$ cat src/rtl/post_spi_pkg.sv
// Shared types and constants for the Post CPU SPI host and its slave-side speed setting.
package post_spi_pkg;

  // 100 MHz / 2 / 262144 gives roughly 190.7 Hz SCK, the slave's configured rate
  localparam int unsigned HALF_CYC_DEFAULT = 262144;
  localparam int unsigned BIT_CNT_W        = 3;

  typedef enum logic [2:0] {
    ST_IDLE,
    ST_SETUP,
    ST_HIGH,
    ST_LOW,
    ST_TAIL,
    ST_GUARD
  } spi_state_e;

endpackage

$ cat src/rtl/spi_half_timer.sv
// Half-period down-counter: expire pulses for one cycle HALF_CYC cycles after load.
module spi_half_timer
  import post_spi_pkg::*;
#(
  parameter int unsigned HALF_CYC = HALF_CYC_DEFAULT
) (
  input  logic clk,
  input  logic rst,
  input  logic load,
  output logic expire
);

  localparam int unsigned CNT_W = $clog2(HALF_CYC);

  logic [CNT_W-1:0] cnt;
  logic             running;

  // load wins over expiry so back-to-back phases chain without a gap cycle
  always_ff @(posedge clk) begin
    if (rst) begin
      cnt     <= '0;
      running <= 1'b0;
    end else if (load) begin
      cnt     <= CNT_W'(HALF_CYC - 1);
      running <= 1'b1;
    end else if (running) begin
      if (cnt == '0) running <= 1'b0;
      else           cnt     <= cnt - CNT_W'(1);
    end
  end

  assign expire = running && (cnt == '0);

endmodule

$ cat src/rtl/post_spi_host.sv
// Byte-wide mode-0 SPI master feeding the Post CPU slave port.
// Optional MISO double-flop synchronizer enabled by defining SPI_MISO_SYNC_EN.
module post_spi_host
  import post_spi_pkg::*;
#(
  parameter int unsigned HALF_CYC = HALF_CYC_DEFAULT
) (
  input  logic       clk,
  input  logic       rst,
  input  logic       start,
  input  logic [7:0] tx_data,
  input  logic       last,
  output logic       busy,
  output logic       done,
  output logic [7:0] rx_data,
  output logic       spi_cs,
  output logic       spi_sck,
  output logic       spi_mosi,
  input  logic       spi_miso
);

  spi_state_e           state, state_next;
  logic [BIT_CNT_W-1:0] bit_cnt;
  logic [7:0]           tx_shift, rx_shift;
  logic                 last_q;
  logic                 load, expire, accept, rx_sample, miso_in, finish;

  if (HALF_CYC < 2) begin : g_half_cyc_min
    $error("post_spi_host: HALF_CYC must be at least 2");
  end

`ifdef SPI_MISO_SYNC_EN
  if (HALF_CYC < 4) begin : g_half_cyc_sync
    $error("post_spi_host: HALF_CYC must be at least 4 with SPI_MISO_SYNC_EN");
  end

  logic [1:0] miso_sync;

  always_ff @(posedge clk) begin
    if (rst) miso_sync <= '0;
    else     miso_sync <= {miso_sync[0], spi_miso};
  end

  // two flops of delay are absorbed by sampling at the end of HIGH instead of its start
  assign miso_in   = miso_sync[1];
  assign rx_sample = (state == ST_HIGH) && expire;
`else
  assign miso_in   = spi_miso;
  assign rx_sample = (state_next == ST_HIGH) && (state != ST_HIGH);
`endif

  spi_half_timer #(.HALF_CYC(HALF_CYC)) u_timer (
    .clk    (clk),
    .rst    (rst),
    .load   (load),
    .expire (expire)
  );

  assign accept = (state == ST_IDLE) && start;
  assign finish = (state_next == ST_IDLE) && ((state == ST_TAIL) || (state == ST_GUARD));
  assign busy   = (state != ST_IDLE);

  always_ff @(posedge clk) begin
    if (rst) state <= ST_IDLE;
    else     state <= state_next;
  end

  always_comb begin
    state_next = state;
    load       = 1'b0;
    unique case (state)
      ST_IDLE:  if (accept) begin state_next = ST_SETUP; load = 1'b1; end
      ST_SETUP: if (expire) begin state_next = ST_HIGH;  load = 1'b1; end
      ST_HIGH:  if (expire) begin
                  state_next = (bit_cnt == '1) ? ST_TAIL : ST_LOW;
                  load       = 1'b1;
                end
      ST_LOW:   if (expire) begin state_next = ST_HIGH;  load = 1'b1; end
      ST_TAIL:  if (expire) begin
                  state_next = last_q ? ST_GUARD : ST_IDLE;
                  load       = last_q;
                end
      ST_GUARD: if (expire) state_next = ST_IDLE;
      default:  state_next = ST_IDLE;
    endcase
  end

  always_ff @(posedge clk) begin
    if (rst) begin
      bit_cnt  <= '0;
      tx_shift <= '0;
      rx_shift <= '0;
      last_q   <= 1'b0;
      spi_cs   <= 1'b1;
      spi_sck  <= 1'b0;
      spi_mosi <= 1'b0;
      done     <= 1'b0;
      rx_data  <= '0;
    end else begin
      spi_sck <= (state_next == ST_HIGH);
      done    <= 1'b0;
      if (accept) begin
        tx_shift <= tx_data;
        last_q   <= last;
        bit_cnt  <= '0;
        spi_cs   <= 1'b0;
        spi_mosi <= tx_data[7];
      end
      if (rx_sample) rx_shift <= {rx_shift[6:0], miso_in};
      if ((state == ST_HIGH) && expire) begin
        bit_cnt <= bit_cnt + BIT_CNT_W'(1);
        // MOSI only moves on the falling SCK edge into LOW
        if (state_next == ST_LOW) begin
          tx_shift <= {tx_shift[6:0], 1'b0};
          spi_mosi <= tx_shift[6];
        end
      end
      if ((state == ST_TAIL) && expire && last_q) spi_cs <= 1'b1;
      if (finish) begin
        done    <= 1'b1;
        rx_data <= rx_shift;
      end
    end
  end

endmodule

$ cat config.mk
export PLATFORM = asap7
export DESIGN_NAME = post_spi_host
export DESIGN_NICKNAME = d
export VERILOG_FILES = /design/src/rtl/post_spi_pkg.sv /design/src/rtl/spi_half_timer.sv /design/src/rtl/post_spi_host.sv
export SDC_FILE = /design/constraint.sdc
export NUM_CORES = 1
export LEC_CHECK = 0
export ABC_CLOCK_PERIOD_IN_PS = 330
export BUFFER_PORTS_ARGS = -buffer_cell BUFx4_ASAP7_75t_R
export CAP_MARGIN = 20
export CORE_AREA = 3 3 13.6 9.6
export CORNER = TC
export CTS_CLUSTER_SIZE = 28
export DETAILED_ROUTE_END_ITERATION = 6
export DIE_AREA = 0 0 16.6 12.6
export PLACE_DENSITY = 0.83
export SYNTH_ARGS = -nofsm -noshare
export SYNTH_HDL_FRONTEND = slang
export SYNTH_SLANG_ARGS = --single-unit
$ cat constraint.sdc
# times in ps, capacitances in fF
create_clock -name clk -period 330 [get_ports clk]
set_input_delay 33 -clock clk [delete_from_list [all_inputs] [get_ports clk]]
set_output_delay 33 -clock clk [all_outputs]
set_load 5 [all_outputs]
$ cat asap7_excerpts/config.mk
# From asap7/config.mk (excerpt)
# A value set with ?= is a default, which the design's own settings replace.
export DONT_USE_CELLS          = *x1p*_ASAP7* *xp*_ASAP7*
export DONT_USE_CELLS          += SDF* ICG*
export IO_PLACER_H             ?= M4
export IO_PLACER_V             ?= M5
export MIN_ROUTING_LAYER       ?= M2
export MIN_CLK_ROUTING_LAYER   ?= M4
export MAX_ROUTING_LAYER       ?= M7
$ cat asap7_excerpts/tech.lef
# From asap7/lef/asap7_tech_1x_201209.lef (excerpt)
LAYER M2
  TYPE ROUTING ;
  DIRECTION HORIZONTAL ;
  WIDTH 0.018 ;
  PITCH 0.045 0.036 ;
END M2
LAYER M3
  TYPE ROUTING ;
  DIRECTION VERTICAL ;
  PITCH 0.036 ;
  WIDTH 0.018 ;
END M3
LAYER M4
  TYPE ROUTING ;
  DIRECTION HORIZONTAL ;
  PITCH 0.048 ;
  WIDTH 0.024 ;
END M4
LAYER M5
  TYPE ROUTING ;
  DIRECTION VERTICAL ;
  PITCH 0.048 ;
  WIDTH 0.024 ;
END M5
LAYER M6
  TYPE ROUTING ;
  DIRECTION HORIZONTAL ;
  PITCH 0.064 ;
  WIDTH 0.032 ;
END M6
LAYER M7
  TYPE ROUTING ;
  DIRECTION VERTICAL ;
  PITCH 0.064 ;
  WIDTH 0.032 ;
  TYPE ROUTING ;
  DIRECTION VERTICAL ;
END M7
# From asap7/lef/asap7sc7p5t_28_R_1x_220121a.lef (excerpt)
SITE asap7sc7p5t
  CLASS CORE ;
  SIZE 0.054 BY 0.270 ;
END asap7sc7p5t
$ cat asap7_excerpts/setRC.tcl
# From asap7/setRC.tcl (excerpt)
# Resistance in kohm and capacitance in fF, per um of wire. Final timing uses extracted values instead.
set_layer_rc -layer M2 -resistance 4.62311E-02 -capacitance 1.84542E-01
set_layer_rc -layer M3 -resistance 3.63251E-02 -capacitance 1.53955E-01
set_layer_rc -layer M4 -resistance 2.03083E-02 -capacitance 1.89434E-01
set_layer_rc -layer M5 -resistance 1.93005E-02 -capacitance 1.71593E-01
set_layer_rc -layer M6 -resistance 1.18619E-02 -capacitance 1.76146E-01
set_layer_rc -layer M7 -resistance 1.25311E-02 -capacitance 1.47030E-01
set_wire_rc -signal -resistance 3.23151E-02 -capacitance 1.73323E-01
set_wire_rc -clock -resistance 5.13971E-02 -capacitance 1.44549E-01
$ cat asap7_excerpts/cells.lib
/* Excerpt of the cell library that the flow read, with its values unchanged. It holds, for a
   selection of cell families, the type with the most instances after synthesis (run 1). It also
   covers part of the worst setup path after layout (run 1). Delay tables are given for some arcs of
   that path. The other tables are samples, cut to their first index points. Units and nominal
   conditions, the same in each file, are given once. Other cells, attributes and tables are
   omitted. */
/* asap7/lib/NLDM/asap7sc7p5t_AO_RVT_TT_nldm_211120.lib.gz */
library (asap7sc7p5t_AO_RVT_TT_nldm_211120) {
  delay_model : table_lookup;
  capacitive_load_unit (1,ff);
  leakage_power_unit : "1pW";
  time_unit : "1ps";
  voltage_unit : "1V";
  nom_temperature : 25;
  nom_voltage : 0.7;
  operating_conditions (PVT_0P7V_25C) {
    process : 1;
    temperature : 25;
    voltage : 0.7;
  }
  cell (AO21x1_ASAP7_75t_R) {
    area : 0.08748;
    leakage_power () {
      value : 121.333;
    }
    pin (Y) {
      direction : output;
      function : "(A1 * A2) + (B)";
    }
    pin (A1) {
      direction : input;
      capacitance : 0.556025;
      rise_capacitance : 0.556025;
      fall_capacitance : 0.547479;
    }
    pin (A2) {
      direction : input;
      capacitance : 0.57002;
      rise_capacitance : 0.57002;
      fall_capacitance : 0.56961;
    }
    pin (B) {
      direction : input;
      capacitance : 0.570737;
      rise_capacitance : 0.56451;
      fall_capacitance : 0.570737;
    }
  }
}
/* asap7/lib/NLDM/asap7sc7p5t_INVBUF_RVT_TT_nldm_220122.lib.gz */
library (asap7sc7p5t_INVBUF_RVT_TT_nldm_211120) {
  cell (INVx1_ASAP7_75t_R) {
    area : 0.04374;
    leakage_power () {
      value : 51.1588;
    }
    pin (Y) {
      direction : output;
      function : "!A";
    }
    pin (A) {
      direction : input;
      capacitance : 0.619928;
      rise_capacitance : 0.619928;
      fall_capacitance : 0.619647;
    }
  }
}
/* asap7/lib/NLDM/asap7sc7p5t_OA_RVT_TT_nldm_211120.lib.gz */
library (asap7sc7p5t_OA_RVT_TT_nldm_211120) {
  lu_table_template (delay_template_7x7_x1) {
    variable_1 : input_net_transition;
    variable_2 : total_output_net_capacitance;
  }
  cell (OA211x2_ASAP7_75t_R) {
    area : 0.11664;
    leakage_power () {
      value : 158.446;
    }
    pin (Y) {
      direction : output;
      function : "(A1 * B * C) + (A2 * B * C)";
    }
    pin (A1) {
      direction : input;
      capacitance : 0.488092;
      rise_capacitance : 0.483123;
      fall_capacitance : 0.488092;
    }
    pin (A2) {
      direction : input;
      capacitance : 0.516908;
      rise_capacitance : 0.516651;
      fall_capacitance : 0.516908;
    }
    pin (B) {
      direction : input;
      capacitance : 0.393812;
      rise_capacitance : 0.393812;
      fall_capacitance : 0.387549;
    }
    pin (C) {
      direction : input;
      capacitance : 0.404454;
      rise_capacitance : 0.404454;
      fall_capacitance : 0.395856;
    }
  }
  cell (OA21x2_ASAP7_75t_R) {
    area : 0.10206;
    pin (Y) {
      direction : output;
      function : "(A1 * B) + (A2 * B)";
      timing () {
        related_pin : "A1";
        timing_sense : positive_unate;
        timing_type : combinational;
        cell_rise (delay_template_7x7_x1) {
          index_1 ("5, 10, 20, 40, 80, 160, 320");
          index_2 ("1.44, 2.88, 5.76, 11.52, 23.04, 46.08, 92.16");
          values ( \
            "21.0349, 24.7127, 31.0961, 42.888, 65.8592, 111.526, 202.702", \
            "22.5516, 26.2269, 32.6024, 44.4034, 67.3865, 113.053, 204.213", \
            "25.8528, 29.4723, 35.859, 47.6353, 70.6087, 116.278, 207.46", \
            "31.4207, 35.1185, 41.488, 53.3278, 76.3307, 122.024, 213.208", \
            "39.0918, 42.889, 49.3248, 61.2205, 84.3366, 130.022, 221.215", \
            "49.5126, 53.5061, 60.0619, 71.9549, 95.0135, 140.977, 232.102", \
            "62.9081, 67.4055, 74.4146, 86.3333, 109.276, 155.125, 246.276" \
          );
        }
      }
    }
    pin (A1) {
      direction : input;
      capacitance : 0.554684;
      rise_capacitance : 0.547145;
      fall_capacitance : 0.554684;
    }
    pin (A2) {
      direction : input;
      capacitance : 0.584891;
      rise_capacitance : 0.583924;
      fall_capacitance : 0.584891;
    }
    pin (B) {
      direction : input;
      capacitance : 0.572654;
      rise_capacitance : 0.572654;
      fall_capacitance : 0.565111;
    }
  }
}
/* asap7/lib/NLDM/asap7sc7p5t_SEQ_RVT_TT_nldm_220123.lib */
library (asap7sc7p5t_SEQ_RVT_TT_nldm_220123) {
  power_lut_template (passive_power_template_7x1) {
    variable_1 : input_transition_time;
  }
  cell (DFFHQNx1_ASAP7_75t_R) {
    area : 0.2916;
    leakage_power () {
      value : 229.737;
    }
    pin (QN) {
      direction : output;
      function : "IQN";
    }
    pin (CLK) {
      direction : input;
      capacitance : 0.474736;
      rise_capacitance : 0.474467;
      fall_capacitance : 0.474736;
      internal_power () {
        when : "(!D * !QN)";
        fall_power (passive_power_template_7x1) {
          index_1 ("5, 10, 20");
          values ( \
            "0.573837, 0.570405, 0.564506" \
          );
        }
      }
    }
    pin (D) {
      direction : input;
      capacitance : 0.558822;
      rise_capacitance : 0.558822;
      fall_capacitance : 0.555706;
    }
    ff (IQN,IQNN) {
      clocked_on : "CLK";
      next_state : "!D";
    }
  }
}
/* asap7/lib/NLDM/asap7sc7p5t_SIMPLE_RVT_TT_nldm_211120.lib.gz */
library (asap7sc7p5t_SIMPLE_RVT_TT_nldm_211120) {
  lu_table_template (delay_template_7x7_x1) {
    variable_1 : input_net_transition;
    variable_2 : total_output_net_capacitance;
  }
  cell (NAND2x1_ASAP7_75t_R) {
    area : 0.08748;
    leakage_power () {
      value : 91.2355;
    }
    pin (Y) {
      direction : output;
      function : "(!A) + (!B)";
      timing () {
        related_pin : "B";
        timing_sense : negative_unate;
        timing_type : combinational;
        cell_fall (delay_template_7x7_x1) {
          index_1 ("5, 10, 20, 40, 80, 160, 320");
          index_2 ("0.72, 1.44, 2.88, 5.76, 11.52, 23.04, 46.08");
          values ( \
            "6.5223, 8.65977, 12.8212, 21.0656, 37.5115, 70.413, 136.198", \
            "8.14373, 10.2745, 14.4145, 22.6994, 39.1016, 72.107, 137.834", \
            "10.2158, 13.1088, 17.7457, 25.9856, 42.3784, 75.3163, 141.036", \
            "12.9037, 16.8992, 23.1671, 32.7547, 49.335, 82.1571, 147.899", \
            "15.9811, 21.3879, 30.0204, 43.0511, 62.8081, 95.4389, 161.352", \
            "19.2702, 26.6206, 38.4652, 56.308, 82.4591, 122.475, 188.335", \
            "21.6028, 31.7518, 47.6553, 72.2157, 108.6, 161.703, 241.635" \
          );
        }
      }
    }
    pin (A) {
      direction : input;
      capacitance : 0.990183;
      rise_capacitance : 0.990183;
      fall_capacitance : 0.953971;
    }
    pin (B) {
      direction : input;
      capacitance : 0.990331;
      rise_capacitance : 0.988843;
      fall_capacitance : 0.990331;
    }
  }
}
# == Word-level counts from Yosys, hierarchy flattened ==
# Cells that the tools add are included.
# word_totals
inputBits,13
out_inout_bits,13
register_bits,54
# op_classes
eq_ne,10
add_sub_neg,2
n_mux,27
reduce_logical,18
# ops
op,count
2-to-1 mux 18 bit,3
2-to-1 mux 3 bit,9
2-to-1 mux 8 bit,3
logical NOT 18 bit,1
subtractor 18 x 1 -> 18 bit (second input constant),1
one-hot mux 3 bit (5 select lines),1
== test 3 x 2 -> 1 bit (second input constant),4
2-to-1 mux 1 bit,10
== test 3 bit (second input constant),3
logical AND 1 bit,7
logical NOT 3 bit,2
nonzero test 2 bit,2
OR reduction 2 bit,2
adder 3 x 1 -> 3 bit (second input constant),1
== test 3 x 1 -> 1 bit (second input constant),1
!= test 3 x 2 -> 1 bit (second input constant),1
one-hot mux 1 bit (3 select lines),1
nonzero test 3 bit,1
OR reduction 3 bit,1
!= test 2 bit (second input constant),1
AND reduction 2 bit,1
logical OR 1 bit,1

# == Depth between registers and ports, before layout ==
# Gate-level depths: netlist (run 1).
# logic_depth
ltp_word,7
ltp_mapped,8
ltp_nobuf,5

# == Hierarchy ==
# Synthesis (run 1) repeated with hierarchy kept, for this count alone.
# hier_totals
hier_cells,327
area_unflattened_um2,42.734
# modules_own_cells
mod,cells_each,area_each_um2,seq_area_each_um2,instances
post_spi_host,171,23.503,9.914,1
spi_half_timer,156,19.231,5.540,1

# == Worst setup path before layout (run 1) ==
# No wires, ideal clock.
# synth_timing
path_type,reg2reg
start,reg u_timer.cnt[4]
end,reg rx_data[4]
stages_incl_launch_ff,9
period_less_slack_ps,286.7
n_path_buf,3
arrival_ps,266.6
path_slack_ps,43.3
cell_sequence,DFFHQNx1 > AND4x1 > BUFx6f > NAND3x1 > OR5x1 > BUFx6f > BUFx12f > NAND2x1 > OA211x2
# synth_between
elab_chain_cells,6
elab_cells_between_ends,9
cone_classes,mux (5); reduce/logical (4)
# synth_rtl
item,line,rtl
start: declaration,spi_half_timer.sv:15,logic [CNT_W-1:0] cnt;
start signal: assignment,spi_half_timer.sv:24,cnt <= CNT_W'(HALF_CYC - 1);
start signal: assignment,spi_half_timer.sv:28,else cnt <= cnt - CNT_W'(1);
logical NOT 18 bit (*),spi_half_timer.sv:32,assign expire = running && (cnt == '0);
logical AND 1 bit (*),spi_half_timer.sv:32,
"2-to-1 mux 3 bit, on equally long branches",-,
one-hot mux 3 bit (5 select lines) (*),post_spi_host.sv:71,unique case (state)
logical NOT 3 bit (*),post_spi_host.sv:60,assign finish = (state_next == ST_IDLE) && ((state == ST_TAIL) || (state == ST_GUARD));
logical AND 1 bit (*),post_spi_host.sv:60,
end signal: assignment,post_spi_host.sv:121,rx_data <= rx_shift;
end: declaration,post_spi_host.sv:15,"output logic [7:0] rx_data,"
# Mark *: on every way between the ends. The rest lies on a longest branch, timed or not.
# A chain may end at the register's enable or synchronous reset.

# == Worst setup path after layout (run 1) ==
# layout_timing
start,reg u_timer.cnt[0]
end,reg u_timer.cnt[15]
# layout_between
elab_chain_cells,6
elab_cells_between_ends,12
cone_classes,add/sub (1); eq/ne (1); mux (6); reduce/logical (4)
# layout_rtl
item
"parallel branches: the longest is 6 deep, another holds subtractor 18 x 1 -> 18 bit"
# Parallel ways; which one is timed is not known. The select of a mux whose other input is x is not followed.

# == Cells and area after synthesis (run 1), for the excerpt's cell types ==
# synth_cells_by_type
lib_cell,count,total_area_um2
DFFHQNx1,53,15.455
INVx1,38,1.662
NAND2x1,31,2.712
OA211x2,27,3.149
OA21x2,20,2.041
AO21x1,14,1.225
other types (27),103,12.101
all cells,286,38.345

# == Cell delays on the worst setup path of the routed design (run 1) ==
# Extracted parasitics: loads include the wires, and delays are computed at the effective capacitance, not at the whole load.
# layout_launch
path_type,reg2reg
launch_clock_arrival_ps,57.3
# layout_path_arcs
lib_cell,arc,edge_in_out,input_wire_delay_ps,input_slew_ps,fanout,load_fF,arc_delay_ps,out_arrival_ps
DFFHQNx1,CLK -> QN,rise -> rise,0.0,44.9,4,3.36,73.1,130.5
AND4x1,A -> Y,rise -> rise,0.2,41.8,8,6.69,62.7,193.4
AND5x2,D -> Y,rise -> rise,0.5,67.7,8,6.26,60.9,254.8
NAND2x1,B -> Y,rise -> fall,0.9,38.9,2,1.63,17.5,273.2
OAI21x1,A2 -> Y,fall -> rise,0.1,21.8,2,1.76,18.8,292.1
BUFx3,A -> Y,rise -> rise,0.1,24.1,15,10.31,33.6,325.9
OA21x2,A1 -> Y,rise -> rise,1.4,36.3,1,0.81,28.7,356.0
# layout_path_end
arrival_ps,356.1
required_ps,376.7
path_slack_ps,20.6

==> results of run 1 <==
power by group through the flow:
| stage | combinational [mW] | sequential (mW) | clock [mW] |
|---|---|---|---|
| after floorplan | 0.0586 | 0.218 | 0 |
| after global placement | 0.0641 | 0.219 | 0 |
| after detailed placement | 0.0646 | 0.219 | 0 |
| after CTS | 0.0651 | 0.211 | 0.0982 |
| after global routing | 0.0682 | 0.212 | 0.102 |
| final | 0.0652 | 0.211 | 0.0968 |
state kept, by name, summed over array words and instances, names as in the netlist:
register	flops
u_timer.cnt	18
rx_data	8
rx_shift	8
tx_shift	7
bit_cnt	3
state	3
done	1
last_q	1
spi_cs	1
spi_mosi	1
spi_sck	1
u_timer.running	1
cells by family after synthesis:
kind of cell	after synthesis	share of synthesized area, %
AO/OA/AOI/OAI	74	21.3
XOR/XNOR	13	5.44
flip-flops	53	40.3
buffers and inverters	57	9.51
AND/OR/NAND/NOR	89	23.4
cell type report:
type / instances / area share, %
sequential: 53 / 36.9
multi-input combinational: 176 / 45.9
inverter: 39 / 4.11
timing repair buffer: 34 / 7.94
clock buffer: 8 / 1.91
tap: 46 / 3.20
layer usage:
| metal | share of wire, % | routed length [um] | vias up |
|---|---|---|---|
| M7 | 0 | 0 | - |
| M6 | 0 | 0 | 0 |
| M5 | 2.6 | 17 | 0 |
| M4 | 11 | 71 | 22 |
| M3 | 40 | 257 | 130 |
| M2 | 46 | 298 | 1329 |
| M1 | - | - | 1025 |
critical path, stage by stage, from the launching register on:
cell      delay [ps]
DFFHQNx1          73
AND4x1            63
AND5x2            61
NAND2x1           17
OAI21x1           19
BUFx3             34
OA21x2            29
through the flow:
step           worst slack (ps)  cell area [um2]  instances  power (mW)
3_3_place_gp               32.2             41.0        347       0.283
3_5_place_dp               27.2             41.0        347       0.284
2_1_floorplan              43.3             38.3        286       0.277
4_1_cts                    24.8             41.9        356       0.374
6_report                   20.6             41.9        356       0.373
5_1_grt                    13.4             41.9        356       0.382
placed cells by master (no fill, tap or decap), types with 6 or more instances in the layout:
cell,count
DFFHQNx1,53
INVx1,38
NAND2x1,31
OA211x2,27
BUFx4,25
OA21x2,20
AO21x1,14
XNOR2x2,11
AND3x1,10
NOR2x1,10
OR3x1,8
BUFx3,8
AOI21x1,7
AND4x1,6
BUFx2,6
worst paths after layout:
path	slack [ps]	from	depth (start not counted)	end
setup / recovery	21	u_timer.cnt[0]	6	u_timer.cnt[15]
hold / removal	7	spi_miso	2	rx_shift[0]
setup reg to reg	21	u_timer.cnt[0]	6	u_timer.cnt[15]
hold reg to reg	72	state[1]	1	done
==> flow_summary.json, run 1 <==
{
  "pwr-share-seq_pct": 56.5,
  "coreArea_um2": 65.4,
  "grt_max_degree": 20,
  "h-tree-depth": 2,
  "post-route-util_pct": 64.1,
  "multi_input_area_um2": 19.2,
  "numCtsBuffers": 5,
  "synth_cells": 286,
  "syn_nets": 299,
  "viasPerCell": 7.04,
  "wl_per_cell_um": 1.81,
  "yosysTopAreaCell": "DFFHQNx1",
  "grt_pass1_vias": 2221,
  "power_frac_comb_pct": 17.5,
  "routabilityCongestion": 0.555,
  "clk-insertion-delay-late_ps": 58,
  "grt_busiest_layer": "M2",
  "vias": 2506,
  "synth-seq-cells": 53,
  "cts_root_buf": "BUFx2",
  "die_h_um": 12.6,
  "clkPwrFrac_pct": 26.0,
  "initial_core_util_pct": 58.6,
  "port_buffers": 25,
  "rsz0062_at_grt": "false",
  "status": "complete, no violations",
  "final-hold-violation-count": 0,
  "worstPathArrival_ps": 356,
  "syn2layout_area_growth_pct": 9.24,
  "dieArea_um2": 209,
  "endpoint_kind": "flop",
  "dp_hpwl_um": 492,
  "dr.pass1.iters": 4,
  "cts_resized": 0,
  "drt_iter0_drc": 89,
  "fin_tns_setup_ps": 0,
  "critPathMaxFanout": 15,
  "synth_flop_cell": "DFFHQNx1",
  "fin_nets": 322,
  "drive_gt1_share_pct": 36.8,
  "worstMarginPinSlew_ps": 79.1,
  "cp_data_required_time_ps": 377,
  "clockBufferDepth": 2,
  "overflow": 0,
  "path_clk_slew_ps": 46,
  "p_leak_nw": 38.2,
  "synth.distinct_cells": 33,
  "grtUsagem4_pct": 1.82,
  "cts_tree": "built",
  "finalSetupViolations": 0,
  "seq_area_um2": 15.5,
  "netlist_area_um2": 38.3,
  "yosysWarningCount": 1,
  "ios": 26,
  "p_sw_share_pct": 26.6,
  "m3_usage_pct": 5.70,
  "ir_drop_mv": 4.37,
  "slew_violations": 0,
  "finalCritPeriodShare_pct": 93.8,
  "synth_common_cells": "DFFHQNx1, INVx1, NAND2x1, OA211x2, OA21x2",
  "cap_violations": 0,
  "critPathKind": "flop to flop",
  "fill_cells": 327,
  "synth_top_area_share_pct": 40.3,
  "m2_usage_pct": 9.58,
  "hp-class": "primary input to flop",
  "wl_um": 644,
  "cts_num_sinks": 53,
  "hold_ws_ps": 7.48,
  "p_per_area_nw_per_um2": 8900,
  "die_w_um": 16.6,
  "finClkSkew_ps": 5.41,
  "ctsHoldBuffers": 1,
  "ys_async_sr_fraction_pct": 0,
  "synth_most_common_cell": "DFFHQNx1",
  "period_needed_ps": 309,
  "diodes": 0,
  "worstSetupStartpointType": "flop",
  "grt_pass1_wl_mm": 1.05,
  "grt_usage_pct": 3.68,
  "ant_nets": 0,
  "yosysSeqAreaShare_pct": 40.3,
  "slew_headroom_pct": 75.3,
  "synth.area.top_cells": "DFFHQNx1, OA211x2, NAND2x1",
  "syn_avg_cell_area_um2": 0.134,
  "p_switching_uw": 99.0,
  "p_int_uw": 274,
  "drc": 0,
  "fmax_mhz": 3230,
  "rows": 23,
  "post-cts-setup-buffers": 0
}
Power figures use the tool's default switching activity.
==> run 2: changes to the inputs <==
Settings changed: BUFFER_PORTS_ARGS -buffer_cell BUFx4_ASAP7_75t_R to unset, CORE_AREA 3 3 13.6 9.6 to 3 3 13.5 9.5, DIE_AREA 0 0 16.6 12.6 to 0 0 16.5 12.5, DONT_BUFFER_PORTS set to 1, PLACE_DENSITY 0.83 to 0.81.
==> run 2 against run 1 <==
  * Worst setup slack worse by 2.8 ps
  * Design area down 3.9%
  * First-iteration DRC count fell by 25%
  * Global-route usage rose by 0.30 points
  * Register-to-register slack worse by 3 ps
  * Fmax down 0.90%
  * Highest routed layer unchanged
  * Die area is 1.4% lower
==> flow_summary.json, run 2 (same netlist as run 1, synthesis figures left out) <==
{
  "rows": 23,
  "crit_cells": 7,
  "final-hold-violation-count": 0,
  "cp_top_family": "simple AND/OR/NAND/NOR gates",
  "r2r_setup_slack_ps": 18,
  "rr_worst_depth": 7,
  "p_per_area_nw_per_um2": 8800,
  "slew_violations": 0,
  "hold_ws_ps": 10.8,
  "fin_nets": 312,
  "fmax_mhz": 3200,
  "largest_reg_flops": 18,
  "cp-startpoint": "u_timer.cnt[4]",
  "worstMarginPinSlew_ps": 123,
  "finalCritPeriodShare_pct": 94.6,
  "grt_max_degree": 21,
  "die_h_um": 12.5,
  "syn2layout_area_growth_pct": 4.94,
  "hp-class": "primary input to flop",
  "fill_cells": 343,
  "grt_pass1_vias": 2224,
  "cts_num_sinks": 53,
  "top_register": "u_timer.cnt",
  "drt_iter0_drc": 67,
  "slew_headroom_pct": 61.6,
  "worstPathArrival_ps": 360,
  "coreArea_um2": 65.1,
  "final_common_cell": "DFFHQNx1",
  "grt_pass1_wl_mm": 1.06,
  "final_cell_mix": "DFFHQNx1, INVx1, NAND2x1",
  "diodes": 0,
  "drc": 0,
  "grt_usage_pct": 3.97,
  "dr_wl_m3_um": 256,
  "overflow": 0,
  "cap_violations": 0,
  "worst-path-buf-inv": 2,
  "wl_per_cell_um": 1.90,
  "critPathMaxFanout": 16,
  "drive_gt1_share_pct": 34.7,
  "wl_m4_um": 99,
  "ios": 26,
  "wl_um": 658,
  "m2_length_um": 274,
  "fin_tns_setup_ps": 0,
  "cts_tree": "built",
  "worstSetupStartpointType": "flop",
  "dieArea_um2": 206,
  "cts_resized": 0,
  "numCtsBuffers": 5,
  "slowest_delay_ps": 73,
  "reg_top3": "u_timer.cnt x18, rx_data x8, rx_shift x8",
  "period_needed_ps": 312,
  "crit_chain": "AND4x1 -> NAND3x1 -> OR4x1 -> BUFx3 -> NAND2x1 -> OA211x2 -> BUFx2",
  "r2r_end": "rx_shift[0]",
  "path_clk_slew_ps": 44,
  "endpoint_kind": "flop",
  "die_w_um": 16.5,
  "routabilityCongestion": 0.559,
  "clk-insertion-delay-late_ps": 58,
  "rsz0062_at_grt": "false",
  "cp_slowest_cell": "DFFHQNx1",
  "finClkSkew_ps": 5.36,
  "p_leak_nw": 35.0,
  "ir_drop_mv": 4.15,
  "port_buffers": 0,
  "h-tree-depth": 2,
  "multi_input_area_um2": 19.2,
  "seq_area_um2": 15.5,
  "worstSetupEndpoint": "rx_shift[0]",
  "status": "complete, no violations",
  "ant_nets": 0,
  "dr.pass1.iters": 4,
  "initial_core_util_pct": 58.9,
  "post-cts-setup-buffers": 0,
  "dp_hpwl_um": 492,
  "cts_root_buf": "BUFx2",
  "viasPerCell": 7.26,
  "cp_data_required_time_ps": 378,
  "clockBufferDepth": 2,
  "critPathKind": "flop to flop",
  "finalSetupViolations": 0,
  "vias": 2513,
  "r2r_start": "u_timer.cnt[4]"
}
-- run 2: report_power, final --
part	internal, mW	switching (mW)
Combinational	0.0316	0.0314
Sequential	0.201	0.00982
Clock	0.0243	0.0563
-- run 2: layer usage --
| metal | global-route usage [%] | share of wire [%] |
|---|---|---|
| M7 | 0 | 0 |
| M6 | 0 | 0 |
| M5 | 1.43 | 4.1 |
| M4 | 2.58 | 15 |
| M3 | 6.25 | 39 |
| M2 | 9.32 | 42 |
-- run 2: worst min-delay path by stage --
stage	startpoint	end	slack (ps)	cells after the start
after detailed placement	rst	bit_cnt[2]	31	1
final	rst	bit_cnt[1]	11	3
after global placement	rst	u_timer.running	30	1
after global routing	rst	u_timer.cnt[9]	8	3
after CTS	tx_data[4]	tx_shift[4]	0.1	2
after floorplan	spi_miso	rx_shift[0]	52	1
-- run 2: through the flow --
stage / power [mW] / utilization (%) / instance area [um2] / worst slack (ps) / cells
detailed placement: 0.279 / 59.4 / 38.6 / 25.4 / 324
global placement: 0.278 / 59.4 / 38.6 / 28.2 / 324
global route: 0.364 / 61.9 / 40.2 / 10.2 / 346
finish: 0.354 / 61.9 / 40.2 / 17.8 / 346
CTS: 0.354 / 61.3 / 39.9 / 19.5 / 341
floorplan: 0.277 / - / 38.3 / 43.3 / 286
-- run 2: final cells by class --
| cell class | count | share of cell area [%] |
|---|---|---|
| Multi-Input combinational cell | 176 | 47.8 |
| Inverter | 39 | 4.28 |
| Clock buffer | 8 | 1.45 |
| Timing Repair Buffer | 24 | 4.71 |
| Sequential cell | 53 | 38.4 |
| Tap cell | 46 | 3.33 |
-- run 2: worst reg2reg max path, stage delays in order, from the launching register on --
cell	delay [ps]
DFFHQNx1	73
AND4x1	64
NAND3x1	24
OR4x1	41
BUFx3	33
NAND2x1	19
OA211x2	28
BUFx2	18
-- run 2: timing repair --
item | in CTS | in global routing
hold buffers | 9 | 5
setup endpoints to repair | 0 | 0
hold endpoints to repair | 12 | 5
==> run 3: changes to the inputs <==
Settings changed: ABC_CLOCK_PERIOD_IN_PS 330 to 400.
Clock period 330 ps to 400 ps, I/O delays scaled along.
==> run 3 against run 2 <==
  * Global-route usage down 0.067 points
  * Count of clock-buffer cells in the layout unchanged
  * Die area unchanged
  * Via count down 4.5%
  * Flip-flop and latch count unchanged
  * Largest cell class unchanged
  * Largest power group unchanged
==> flow_summary.json, run 3 (same netlist as run 1, synthesis figures left out) <==
{
  "coreArea_um2": 65.1,
  "post-cts-setup-buffers": 0,
  "clk-insertion-delay-late_ps": 59,
  "status": "complete, no violations",
  "worstPathArrival_ps": 401,
  "finClkSkew_ps": 6.23,
  "cap_violations": 0,
  "worstSetupEndpoint": "rx_data[6]",
  "hp-class": "primary input to flop",
  "worstSetupStartpointType": "flop",
  "wl_m4_um": 89,
  "cts_tree": "built",
  "critPathKind": "flop to flop",
  "slew_violations": 0,
  "final-hold-violation-count": 0,
  "die_h_um": 12.5,
  "grt_pass1_vias": 2142,
  "slew_headroom_pct": 45.9,
  "reg_top3": "u_timer.cnt x18, rx_data x8, rx_shift x8",
  "wl_per_cell_um": 1.99,
  "p_per_area_nw_per_um2": 8360,
  "dr_wl_m3_um": 256,
  "drt_iter0_drc": 122,
  "grt_max_degree": 30,
  "die_w_um": 16.5,
  "h-tree-depth": 2,
  "ios": 26,
  "cts_root_buf": "BUFx2",
  "diodes": 0,
  "vias": 2399,
  "rsz0062_at_grt": "false",
  "r2r_start": "u_timer.cnt[8]",
  "m2_length_um": 288,
  "ctsHoldBuffers": 3,
  "routabilityCongestion": 0.546,
  "port_buffers": 0,
  "dr.pass1.iters": 3,
  "fin_nets": 295,
  "overflow": 0,
  "initial_core_util_pct": 58.9,
  "critPathMaxFanout": 16,
  "cp-startpoint": "u_timer.cnt[8]",
  "dp_hpwl_um": 483,
  "top_register": "u_timer.cnt",
  "cts_resized": 0,
  "drive_gt1_share_pct": 30.7,
  "finalSetupViolations": 0,
  "fill_cells": 304,
  "largest_reg_flops": 18,
  "p_leak_nw": 34.2,
  "ant_nets": 0,
  "r2r_setup_slack_ps": 46,
  "clockBufferDepth": 2,
  "final_cell_mix": "DFFHQNx1, INVx1, NAND2x1",
  "grt_pass1_wl_mm": 1.04,
  "worstMarginPinSlew_ps": 173,
  "cp_data_required_time_ps": 447,
  "r2r_end": "rx_data[6]",
  "final_common_cell": "DFFHQNx1",
  "ir_drop_mv": 4.34,
  "rows": 23,
  "fin_tns_setup_ps": 0,
  "drc": 0,
  "finalCritPeriodShare_pct": 88.5,
  "dieArea_um2": 206,
  "wl_um": 656,
  "viasPerCell": 7.29,
  "path_clk_slew_ps": 46,
  "fmax_mhz": 2830,
  "endpoint_kind": "flop",
  "period_needed_ps": 354,
  "grt_usage_pct": 3.91,
  "rr_worst_depth": 5,
  "p_total_uw": 330,
  "cts_num_sinks": 53,
  "syn2layout_area_growth_pct": 3.08,
  "numCtsBuffers": 5
}
run 3: per-stage QoR:
step                setup WS (ps)  hold slack (ps)  std cells  cell area (um2)  util [%]
global route                 37.1             1.54        329             39.5      60.8
floorplan                     113             59.4        286             38.3         -
CTS                          48.9            0.594        328             39.5      60.6
detailed placement           54.6             36.4        317             38.0      58.4
finish                       46.2             5.55        329             39.5      60.8
global placement             60.2             36.3        317             38.0      58.4
run 3: how the worst min path moves through the flow:
stage	startpoint	endpoint	slack [ps]	cells after the start
finish	last	last_q	6	3
global route	spi_miso	rx_shift[0]	2	2
CTS	rst	bit_cnt[1]	0.6	2
detailed placement	rst	bit_cnt[2]	36	1
global placement	rst	bit_cnt[2]	36	1
floorplan	spi_miso	rx_shift[0]	59	1
run 3: area by class of cell:
class,count,area [um2],share of cell area (%)
multi-input cells,176,19.2,48.7
flip-flops and latches,53,15.5,39.1
inverters,39,1.72,4.35
well taps,46,1.34,3.39
clock buffers,8,1.21,3.06
repair buffers,7,0.554,1.40
run 3: routing by layer:
metal | GRT usage, % | part of all wire (%) | vias up
M7 | 0 | 0 | -
M2 | 9.72 | 44 | 1279
M1 | - | - | 971
M5 | 1.23 | 3.4 | 0
M3 | 5.89 | 39 | 130
M6 | 0 | 0 | 0
M4 | 2.38 | 14 | 19
run 3: worst max-delay path: stages (launching register included):
cell      delay [ps]
DFFHQNx1          82
AND5x2            51
NAND2x1           38
OR5x1            105
NAND2x1           29
OA211x2           31
run 3: power breakdown:
part           internal (mW)  switching, mW
clock network         0.0584         0.0492
registers              0.165        0.00859
logic                 0.0240         0.0248
